[config.mk]
export PLATFORM = asap7
export DESIGN_NAME = regbank_wr_demux16
export DESIGN_NICKNAME = d
export VERILOG_FILES = /design/src/rtl/regbank_wr_demux16.sv
export SDC_FILE = /design/constraint.sdc
export NUM_CORES = 1
export LEC_CHECK = 0
export ABC_AREA = 0
export BUFFER_PORTS_ARGS = -buffer_cell BUFx3_ASAP7_75t_R
export CAP_MARGIN = 20
export CORE_MARGIN = 1
export CORE_UTILIZATION = 45
export CORNER = TC
export CTS_BUF_LIST = BUFx8_ASAP7_75t_R
export DETAILED_ROUTE_END_ITERATION = 7
export PLACE_DENSITY = 0.69
export REMOVE_ABC_BUFFERS = 1
export SETUP_SLACK_MARGIN = 20.0
export SLEW_MARGIN = 15
export SYNTH_ARGS = -nofsm -noshare
export SYNTH_HDL_FRONTEND = slang
export SYNTH_SLANG_ARGS = --single-unit
[constraint.sdc]
# times in ps, capacitances in fF
create_clock -name clk -period 375 [get_ports clk]
set_input_delay 56.25 -clock clk [delete_from_list [all_inputs] [get_ports clk]]
set_output_delay 56.25 -clock clk [all_outputs]
set_load 10 [all_outputs]
[src/rtl/regbank_wr_demux16.sv]
// Write-side register bank for the 16 x 32-bit ARM datapath read mux: one staging entry,
// one-hot commit strobe, R15 +4 increment. Define REGBANK_BYPASS_EN to forward the staged write.
module regbank_wr_demux16 (
    input  logic         clk,
    input  logic         rst_n,
    input  logic         wr_valid,
    output logic         wr_ready,
    input  logic [3:0]   wr_sel,
    input  logic [31:0]  wr_data,
    input  logic         hold,
    input  logic         pc_inc,
    output logic [511:0] q_flat,
    output logic [15:0]  wr_onehot,
    output logic         pend_valid
);

    logic [31:0] regs [16];
    logic [3:0]  pend_sel;
    logic [31:0] pend_data;
    logic        accept;
    logic        commit;

    // The stage frees up on any commit edge, so a new request can ride along with it.
    assign wr_ready = !pend_valid || !hold;
    assign accept   = wr_valid && wr_ready;
    assign commit   = pend_valid && !hold;

    always_ff @(posedge clk or negedge rst_n) begin
        if (!rst_n) begin
            pend_valid <= 1'b0;
            pend_sel   <= 4'd0;
            pend_data  <= 32'd0;
        end else if (accept) begin
            pend_valid <= 1'b1;
            pend_sel   <= wr_sel;
            pend_data  <= wr_data;
        end else if (commit) begin
            pend_valid <= 1'b0;
        end
    end

    always_ff @(posedge clk or negedge rst_n) begin
        if (!rst_n) begin
            wr_onehot <= 16'd0;
        end else begin
            wr_onehot <= commit ? (16'd1 << pend_sel) : 16'd0;
        end
    end

    // The commit is assigned last so it overrides a same-edge PC increment.
    always_ff @(posedge clk or negedge rst_n) begin
        if (!rst_n) begin
            for (int i = 0; i < 16; i++) begin
                regs[i] <= 32'd0;
            end
        end else begin
            if (pc_inc) begin
                regs[15] <= regs[15] + 32'd4;
            end
            if (commit) begin
                regs[pend_sel] <= pend_data;
            end
        end
    end

    always_comb begin
        q_flat = '0;
        for (int i = 0; i < 16; i++) begin
            q_flat[i*32 +: 32] = regs[i];
`ifdef REGBANK_BYPASS_EN
            if (pend_valid && pend_sel == 4'(i)) begin
                q_flat[i*32 +: 32] = pend_data;
            end
`endif
        end
    end

endmodule

Yosys cells after proc, flatten, opt, wreduce, memory -nomap -nowiden
Cells that the tools add are included.
{ "classes": {"add_sub_neg": 1, "magnitude_cmp": 2, "bitwise_logic": 1, "n_reduce_logical": 7, "n_mux": 8, "n_shift": 1} }
{ "ops": {"columns": ["cell", "n"], "rows": [
  ["512-bit bitwise mux", 1],
  ["32-bit demux with 4-bit select", 1],
  ["32-bit 2-to-1 mux", 3],
  ["32-bit by 3-bit adder with 32-bit output (second input constant)", 1],
  ["16-bit 2-to-1 mux", 1],
  ["1-bit by 4-bit left shift with 16-bit output (first input constant)", 1],
  ["5-bit greater-or-equal comparator (second input constant)", 1],
  ["5-bit by 1-bit less-than comparator with 1-bit output (second input constant)", 1],
  ["4-bit NOT with 5-bit output", 1],
  ["1-bit logical AND", 3],
  ["1-bit logical NOT", 2],
  ["1-bit 2-to-1 mux", 2],
  ["2-bit nonzero test", 1],
  ["1-bit logical OR", 1]
]} }
{ "totals": {"in_bits": 41, "wordCells": 40, "reg_bits": 565} }

Depth between registers and ports, before layout
Gate-level depths: netlist of run 1.
{ "logic_depth": {"ltp_word": 7, "mapped_depth": 9, "mapped_depth_nobuf": 6} }

Worst setup path before layout of run 1
No wires, ideal clock.
{ "synth_path": {"path_type": "reg-to-reg", "start": "register pend_valid", "end": "register pend_data[3]", "period_less_slack_ps": 342.7, "path_buffers": 2, "t_arrival_ps": 334.1, "path_slack_ps": 32.3, "stages_incl_launch_ff": 8, "setup_time_ps": 8.6, "cell_sequence": "DFFASRHQNx1 INVx1 NAND2x1 AND2x2 BUFx2 BUFx2 NOR2x1 AO21x1"} }
{ "synth_via": {"elab_chain_len": 3} }
{ "synth_lines": {"columns": ["element", "line", "source"], "rows": [
  ["start, declared", "14", "output logic pend_valid"],
  ["start signal, assigned", "30", "pend_valid <= 1'b0;"],
  ["start signal, assigned", "34", "pend_valid <= 1'b1;"],
  ["start signal, assigned", "38", "pend_valid <= 1'b0;"],
  ["1-bit logical NOT", "24", "assign wr_ready = !pend_valid || !hold;"],
  ["1-bit logical OR", "24", null],
  ["named net wr_ready", "7", "output logic wr_ready,"],
  ["1-bit logical AND", "25", "assign accept = wr_valid && wr_ready;"],
  ["end signal, assigned", "36", "pend_data <= wr_data;"],
  ["end, declared", "19", "logic [31:0] pend_data;"]
]} }
The timed path passes the listed nets, and every way through them passes these cells.
A chain may end at the register's enable or synchronous reset.

Worst setup path in the final report of run 1
{ "layout_path": {"start": "register pend_sel[2]", "end": "register regs (netlist bit q_flat[386])"} }
{ "layout_via": {"elab_chain_len": 6, "elab_cells_between_ends": 7} }
{ "layout_lines": {"columns": ["element", "line", "source"], "rows": [
  ["start, declared", "18", "logic [3:0] pend_sel;"],
  ["start signal, assigned", "35", "pend_sel <= wr_sel;"],
  ["4-bit NOT with 5-bit output (not written as such) *", "61", "regs[pend_sel] <= pend_data;"],
  ["5-bit greater-or-equal comparator (not written as such) or 5-bit by 1-bit less-than comparator with 1-bit output (tied branches)", "61", null],
  ["1-bit logical AND (not written as such)", "61", null],
  ["32-bit 2-to-1 mux (not written as such)", "61", null],
  ["32-bit demux with 4-bit select *", "61", null],
  ["512-bit bitwise mux *", "61", null],
  ["end signal, assigned by index", "61", null],
  ["end, declared", "17", "logic [31:0] regs [16];"]
]} }
Every way passes the cells marked *; elsewhere a longest branch is shown, timed or not.

==> impl_metrics.yaml, run 1 <==
routing:
  drtIter0Drc: 600
  dr.pass1.iters: 4
  routed_wl_um: 9860
  detail_route.wl_per_cell_um: 2.47
  antenna_left: 0
  route.detailed.drc: 0
  viasPerCell: 6.73
  vias: 26900
clocking:
  cts_sinks: 565
  htree_levels: 3
  clock_path_buffers: 3
  clk_pin_slew_ps: 15
  cts_setup_buffers: 0
  cts_root_buf: "BUFx8"
  cts_buffers: 70
  insertion_delay_ps: 91
  cts_tree: "done"
sta:
  setup_viol_count_final: 0
  slew_viol_final: 0
  slew_headroom_pct: 32.1
  rsz0062_at_grt: "false"
  min_period_ps: 348
  fmax_mhz: 2870
  tightest_slew_ps: 217
  post-route-period-util_pct: 92.8
  hold_viol_final: 0
  fin_skew_ps: 6.59
setup_path:
  cp-end-kind: "flip-flop"
  cp.required_ps: 444
  crit_arrival_ps: 417
  worstSetupPathType: "reg2reg"
  crit_fanout: 46
  crit_path_start_kind: "flip-flop"
logic_synthesis:
  ys.warnings.count: 1
  yosysTopAreaCellShare_pct: 58.5
  ys_types: 21
  syn-cell-area_um2: 366
  yosys.area.top_type: "DFFASRHQNx1"
  synth.area.top_cells: "DFFASRHQNx1 (59%), OA21x2 (13%), NAND2x1 (11%)"
  seq_area_frac_synth_pct: 58.5
  avgSynthCellArea_um2: 0.147
  async_flop_share_pct: 100
  yosys_register_bits: 565
  synthFlopType: "DFFASRHQNx1"
  synthCells: 2497
placed_design:
  io_buffers: 570
  place_congestion: 0.598
  placedCellCount: 3801
  placed_cell_area_um2: 445
  hpwlAfterDp_um: 7210
layout:
  design_area_um2: 467
  syn2layout_area_growth_pct: 27.6
  diodes: 0
  final_layout_size_suffix_gt1_share_pct: 36.5
  nets: 3728
  layout_commonest_cell: "BUFx3"
  layout_common_cells: "BUFx3 (623), DFFASRHQNx1 (565), TIEHIx1 (565)"
  final-instance-count-excl-fill: 3989
floorplanning:
  boundaryPins: 571
  fp.dieH_um: 30.5
  start_util_pct: 45.4
  dieWidth_um: 30.5
  die_area_um2: 931
  core_um2: 807
  num_rows: 105
min_path:
  hold_class: "in2reg"
global_routing:
  grt_start_max_net_pins: 61
  gr-total-overflow: 0
  first_global_vias: 23100
  grtUsageTotal_pct: 12.4
  grt_first_pass_wirelength_um: 14200
power:
  ir_worst_vdd_uv: 7260
  power_density_nw_per_um2: 24200
  p_leak_nw: 331
run_status:
  status: "finished, final reports clean"
job:
  cap_viol_max_count: 0
==> registers in the layout, summed over array words and instances (netlist names) <==
register	flops
q_flat	512
pend_data	32
wr_onehot	16
pend_sel	4
pend_valid	1
==> layer usage <==
| metal | GRT usage, % | routed length [um] | up-vias |
|---|---|---|---|
| M5 | 3.25 | 421 | 4 |
| M7 | 0 | 0 | - |
| M1 | - | - | 9275 |
| M4 | 5.12 | 1380 | 463 |
| M3 | 24.7 | 4630 | 2090 |
| M2 | 28.4 | 3430 | 15000 |
| M6 | 0 | 0 | 0 |
==> cells by family after synthesis <==
logic type	synth area share [%]
flops	58.5
other cells	0.0120
buf+inv	10.2
simple gates	14.0
xor+xnor	1.12
compound gates	16.1
==> power breakdown <==
group          leakage (nW)  internal (W)  switching (W)  total, W
clock                  21.2      0.000766       0.000648   0.00141
sequential              100       0.00300       0.000366   0.00336
combinational           209       0.00205        0.00448   0.00653
==> area by class of cell <==
type / instances / area [um2]
fill: 4363 / 340
tap: 263 / 7.67
clock buffer: 83 / 14.5
tie: 565 / 24.7
inverter: 553 / 24.4
multi-input combinational: 1198 / 114
timing repair buffer: 734 / 65.6
clock inverter: 28 / 1.62
sequential: 565 / 214
==> path summary, 6_finish.rpt <==
check	startpoint	endpoint	slack, ps	depth (start not counted)
max	pend_sel[2]	q_flat[386]	27	4
min	wr_sel[1]	pend_sel[1]	7	3
max reg2reg	pend_sel[2]	q_flat[386]	27	4
min reg2reg	q_flat[430]	q_flat[430]	71	2
max in group asynchronous	rst_n	q_flat[100]	230	5
min in group asynchronous	rst_n	q_flat[454]	21	4
==> synth_stat cells (6+ instances only) <==
master       instances
NAND2x1            450
OR4x1               15
OR3x1               22
NOR2x1              68
DFFASRHQNx1        565
AND2x2               7
OA21x2             482
AND3x1               6
OR5x1                7
BUFx2              177
INVx1              553
XNOR2x2             20
AO21x1             106
==> stage by stage <==
step / TNS, ps / power, W / worst slack (ps) / hold WS [ps] / util, %
CTS: 0 / 0.0113 / 31.9 / 0.371 / 57.9
global route: 0 / 0.0116 / 20.4 / 0.220 / 57.9
finish: 0 / 0.0113 / 26.9 / 6.78 / 57.9
global placement: 0 / 0.00990 / 35.9 / 70.5 / 55.2
detailed placement: 0 / 0.00993 / 33.5 / 70.4 / 55.2
floorplan: -35518 / 0.00817 / -103 / 35.1 / -
==> critical path, cell delays in order (launching register included) <==
cell	delay, ps
DFFASRHQNx1	75
OR4x2	68
NOR2x1	29
BUFx10	35
OA21x2	49
==> what timing repair did <==
item / CTS / global route
hold buffers: 77 / 0
endpoints found under the hold margin: 143 / 0
endpoints found under the setup margin: 0 / 22
(Power assumes the default switching activity.)
==> inputs of run 2 (changes only) <==
--- a/config.mk
+++ b/config.mk
@@ -9,11 +9,11 @@
 export BUFFER_PORTS_ARGS = -buffer_cell BUFx3_ASAP7_75t_R
 export CAP_MARGIN = 20
 export CORE_MARGIN = 1
-export CORE_UTILIZATION = 45
+export CORE_UTILIZATION = 58
 export CORNER = TC
 export CTS_BUF_LIST = BUFx8_ASAP7_75t_R
 export DETAILED_ROUTE_END_ITERATION = 7
-export PLACE_DENSITY = 0.69
+export PLACE_DENSITY = 0.84
 export REMOVE_ABC_BUFFERS = 1
 export SETUP_SLACK_MARGIN = 20.0
 export SLEW_MARGIN = 15
==> run 2 against run 1 <==
Worst setup slack worse by 19 ps. Flip-flop and latch count did not move. Clock skew is 0.19 ps lower. Critical endpoint is now q_flat[233]. Largest power group unchanged.
==> impl_metrics.yaml, run 2 (same netlist as run 1, synthesis figures left out) <==
power:
  p_leak_nw: 324
  ir_worst_vdd_uv: 8030
  power_density_nw_per_um2: 24500
routing:
  route.detailed.drc: 0
  routed_wl_um: 9580
  detail_route.wl_per_cell_um: 2.47
  viasPerCell: 7.01
  vias: 27100
  drtIter0Drc: 678
  dr.pass1.iters: 4
  antenna_left: 0
clocking:
  cts_sinks: 565
  cts_setup_buffers: 0
  clk_pin_slew_ps: 15
  cts_buffers: 67
  cts_root_buf: "BUFx8"
  clock_path_buffers: 3
  insertion_delay_ps: 89
  cts_tree: "done"
  htree_levels: 3
global_routing:
  grtUsageTotal_pct: 15.4
  grt_start_max_net_pins: 76
  first_global_vias: 24300
  grt_first_pass_wirelength_um: 14100
  gr-total-overflow: 0
sta:
  setup-tns-final_ps: 0
  fin_skew_ps: 6.40
  slew_headroom_pct: 20.8
  setup_viol_count_final: 0
  tightest_slew_ps: 253
  fmax_mhz: 2730
  hold_viol_final: 0
  post-route-period-util_pct: 97.8
  rsz0062_at_grt: "true"
  slew_viol_final: 0
  min_period_ps: 367
  hold_slack_ps: 6.35
floorplanning:
  start_util_pct: 58.8
  core_um2: 622
  num_rows: 92
  fp.dieH_um: 27.1
  die_area_um2: 735
  dieWidth_um: 27.1
  boundaryPins: 571
placed_design:
  place_congestion: 0.607
  placedCellCount: 3690
  hpwlAfterDp_um: 6910
  io_buffers: 570
  placed_cell_area_um2: 440
setup_path:
  worstSetupPathType: "reg2reg"
  cp_slowest_cell: "DFFASRHQNx1"
  crit_path_start_kind: "flip-flop"
  cp.required_ps: 443
  crit_fanout: 57
  crit_arrival_ps: 434
  critPathMaxStageDelay_ps: 85
  worstPathCellList: "NOR2x1, NAND2x2, INVx2, BUFx6f, NAND2x1, OA21x2"
  cp-end-kind: "flip-flop"
layout:
  layout_commonest_cell: "BUFx3"
  diodes: 0
  fin_util_pct: 74.1
  syn2layout_area_growth_pct: 26.0
  design_area_um2: 461
  layout_common_cells: "BUFx3 (590), INVx1 (567), DFFASRHQNx1 (565), TIEHIx1 (565), OA21x2 (482)"
  largest_reg_flops: 512
  final-instance-count-excl-fill: 3874
  final_layout_size_suffix_gt1_share_pct: 35.6
  n_fill_cell: 2890
  nets: 3690
run_status:
  status: "finished, final reports clean"
job:
  cap_viol_max_count: 0
min_path:
  hold_class: "in2reg"
==> run 2: cell count changes in the layout (fill, tap and decap cells not counted), moves of 3 or more <==
cell and change:
BUFx3 -33, INVx1 +10, BUFx6f +4, BUFx10 -3
BUFx2 -3, INVx3 -3
==> run 2: repair_timing <==
action,in CTS,in global routing
hold buffers,65,9
hold endpoints to repair,122,9
endpoints found under the setup margin,0,43
==> run 2: through the flow <==
stage / setup WS, ps / power [W]
6_report: 8.26 / 0.0113
4_1_cts: 20.3 / 0.0113
5_1_grt: 16.3 / 0.0115
3_3_place_gp: 28.1 / 0.00987
2_1_floorplan: -103 / 0.00817
3_5_place_dp: 21.0 / 0.00992
==> run 2: layer usage <==
metal	GRT usage (%)	vias to the layer above	routed length (um)
M7	0	-	3
M5	4.28	10	428
M6	0	2	10
M4	6.45	472	1680
M2	33.8	14800	2750
M1	-	9202	-
M3	31.6	2709	4700
==> run 2: worst max-delay path, delay by kind of cell (launching register included) <==
kind / cells / cell delay (ps)
AO/OA/AOI/OAI: 1 / 28
AND/OR/NAND/NOR: 3 / 131
buffers and inverters: 2 / 41
flip-flops: 1 / 85
==> run 2: cell type report <==
| cell class | count | area [um2] | share of cell area (%) |
|---|---|---|---|
| well taps | 184 | 5.37 | 1.16 |
| multi-input cells | 1198 | 114 | 24.8 |
| tie cells | 565 | 24.7 | 5.36 |
| repair buffers | 699 | 62.5 | 13.6 |
| clock buffers | 81 | 14.2 | 3.07 |
| flip-flops and latches | 565 | 214 | 46.5 |
| inverters | 553 | 24.4 | 5.28 |
| clock inverters | 29 | 1.31 | 0.285 |
==> run 2: worst paths after layout <==
kind,from,endpoint,slack (ps),cells after the start
worst max-delay path,pend_sel[1],q_flat[233],8,6
worst min-delay path,wr_sel[3],pend_sel[3],6,3
worst max register to register,pend_sel[1],q_flat[233],8,6
worst min register to register,q_flat[419],q_flat[419],71,2
max in group asynchronous,rst_n,q_flat[383],246,5
min in group asynchronous,rst_n,q_flat[115],20,4
==> run 2: where the power goes <==
part / leakage, nW / internal (W) / switching, W
logic: 204 / 0.00205 / 0.00449
registers: 100 / 0.00300 / 0.000394
clock network: 20.2 / 0.000742 / 0.000617
total: 324 / 0.00578 / 0.00550
==> inputs of run 3 (changes only) <==
--- a/config.mk
+++ b/config.mk
@@ -8,12 +8,14 @@
 export ABC_AREA = 0
 export BUFFER_PORTS_ARGS = -buffer_cell BUFx3_ASAP7_75t_R
 export CAP_MARGIN = 20
+export CELL_PAD_IN_SITES_DETAIL_PLACEMENT = 1
+export CELL_PAD_IN_SITES_GLOBAL_PLACEMENT = 2
 export CORE_MARGIN = 1
-export CORE_UTILIZATION = 58
+export CORE_UTILIZATION = 38
 export CORNER = TC
 export CTS_BUF_LIST = BUFx8_ASAP7_75t_R
 export DETAILED_ROUTE_END_ITERATION = 7
-export PLACE_DENSITY = 0.84
+export PLACE_DENSITY = 0.83
 export REMOVE_ABC_BUFFERS = 1
 export SETUP_SLACK_MARGIN = 20.0
 export SLEW_MARGIN = 15
==> run 3 against run 2 <==
Critical path type unchanged. Clock skew down 0.092 ps. Critical endpoint is now q_flat[210]. Maximum frequency up 4.5%. Global-route usage down 3.4 points. Largest power group unchanged. Total power up 1.3%. Worst hold slack better by 9.1 ps.
==> impl_metrics.yaml, run 3 (same netlist as run 1, synthesis figures left out) <==
global_routing:
  grtUsageTotal_pct: 12.0
  first_global_vias: 25100
  grt_start_max_net_pins: 107
  gr-total-overflow: 0
  grt_first_pass_wirelength_um: 15800
placed_design:
  io_buffers: 570
  post-place-ws_ps: 23.9
  placed_cell_area_um2: 445
  placedCellCount: 3818
  hpwlAfterDp_um: 8100
  place_congestion: 0.580
power:
  ir_worst_vdd_uv: 7680
  total_power_w: 0.0114
  power_density_nw_per_um2: 24400
  p_leak_nw: 331
layout:
  final-instance-count-excl-fill: 4025
  diodes: 0
  nets: 3730
  layout_commonest_cell: "BUFx3"
  largest_reg_flops: 512
  design_area_um2: 469
  layout_common_cells: "BUFx3 (622), INVx1 (568), DFFASRHQNx1 (565), TIEHIx1 (565), OA21x2 (482)"
  syn2layout_area_growth_pct: 28.1
  final_layout_size_suffix_gt1_share_pct: 36.4
floorplanning:
  boundaryPins: 571
  core_um2: 954
  start_util_pct: 38.4
  dieWidth_um: 33.0
  fp.dieH_um: 33.0
  num_rows: 114
  die_area_um2: 1090
clocking:
  cts_root_buf: "BUFx8"
  clock_path_buffers: 3
  clk_pin_slew_ps: 16
  insertion_delay_ps: 93
  cts_buffers: 72
  cts_sinks: 565
  htree_levels: 3
  cts_tree: "done"
min_path:
  hold_class: "in2reg"
run_status:
  status: "finished, final reports clean"
sta:
  hold_slack_ps: 15.4
  fin_skew_ps: 6.31
  post-route-period-util_pct: 93.6
  tightest_slew_ps: 228
  min_period_ps: 351
  fin_ws_ps: 24.1
  rsz0062_at_grt: "true"
  fmax_mhz: 2850
  slew_headroom_pct: 28.7
  setup_viol_count_final: 0
  slew_viol_final: 0
  hold_viol_final: 0
routing:
  detail_route.wl_per_cell_um: 2.76
  viasPerCell: 6.74
  routed_wl_um: 11100
  dr.pass1.iters: 4
  route.detailed.drc: 0
  antenna_left: 0
  drtIter0Drc: 501
  vias: 27100
setup_path:
  cp.required_ps: 448
  worstPathCellList: "BUFx6f, INVx1, AND2x2, NAND2x1, INVx2, BUFx6f, NAND2x1, OA21x2"
  worstSetupPathType: "reg2reg"
  cp_slowest_cell: "DFFASRHQNx1"
  crit_arrival_ps: 424
  critical_path_buf_inv_count: 4
  crit_path_start_kind: "flip-flop"
  critPathMaxStageDelay_ps: 59
  cp_top_family: "simple AND/OR/NAND/NOR gates"
  cp-end-kind: "flip-flop"
  crit_fanout: 35
job:
  cap_viol_max_count: 0
==> run 3: worst register-to-register path, stage by stage (launching register included) <==
cell         delay (ps)
DFFASRHQNx1          59
BUFx6f               23
INVx1                13
AND2x2               43
NAND2x1              46
INVx2                18
BUFx6f               28
NAND2x1              75
OA21x2               28
==> run 3: per-layer routing <==
layer / global-route usage, % / up-vias / part of all wire [%] / wire, um
M4: 4.84 / 463 / 12 / 1360
M6: 0 / 0 / 0.045 / 5
M1: - / 9291 / - / -
M7: 0 / - / 0 / 0
M2: 26.5 / 15500 / 35 / 3900
M5: 3.24 / 4 / 4.3 / 483
M3: 24.5 / 1875 / 48 / 5370
==> run 3: repair_timing <==
action,in CTS,in global routing
hold endpoints to repair,101,0
hold buffers,80,0
setup endpoints to repair,0,81
setup buffers,0,3
==> run 3: worst paths after layout <==
path / from / to / slack [ps] / depth (start not counted)
worst max-delay path: pend_sel[1] / q_flat[210] / 24 / 8
worst min-delay path: pc_inc / q_flat[482] / 15 / 3
worst max register to register: pend_sel[1] / q_flat[210] / 24 / 8
worst min register to register: q_flat[417] / q_flat[417] / 72 / 2
max in group asynchronous: rst_n / wr_onehot[3] / 235 / 5
min in group asynchronous: rst_n / q_flat[480] / 22 / 4
==> run 3: where the power goes <==
group          switching, W  internal [W]  leakage [nW]  total, W
sequential         0.000361       0.00300           100   0.00336
clock              0.000660      0.000818          22.5   0.00148
combinational       0.00454       0.00206           208   0.00660
total               0.00556       0.00587           331    0.0114
==> run 3: final cells by class <==
| class | count | area, um2 |
|---|---|---|
| Tap cell | 286 | 8.34 |
| Clock buffer | 89 | 15.6 |
| Sequential cell | 565 | 214 |
| Multi-Input combinational cell | 1198 | 115 |
| Timing Repair Buffer | 734 | 65.6 |
| Inverter | 553 | 24.4 |
| Tie cell | 565 | 24.7 |
| Fill cell | 6416 | 485 |
| Clock inverter | 35 | 1.72 |
==> run 3: stage by stage <==
stage / utilization (%) / TNS (ps)
final: 49.2 / 0
after floorplan: - / -35518
after CTS: 49.1 / 0
after detailed placement: 46.7 / 0
after global routing: 49.2 / 0
after global placement: 46.7 / 0
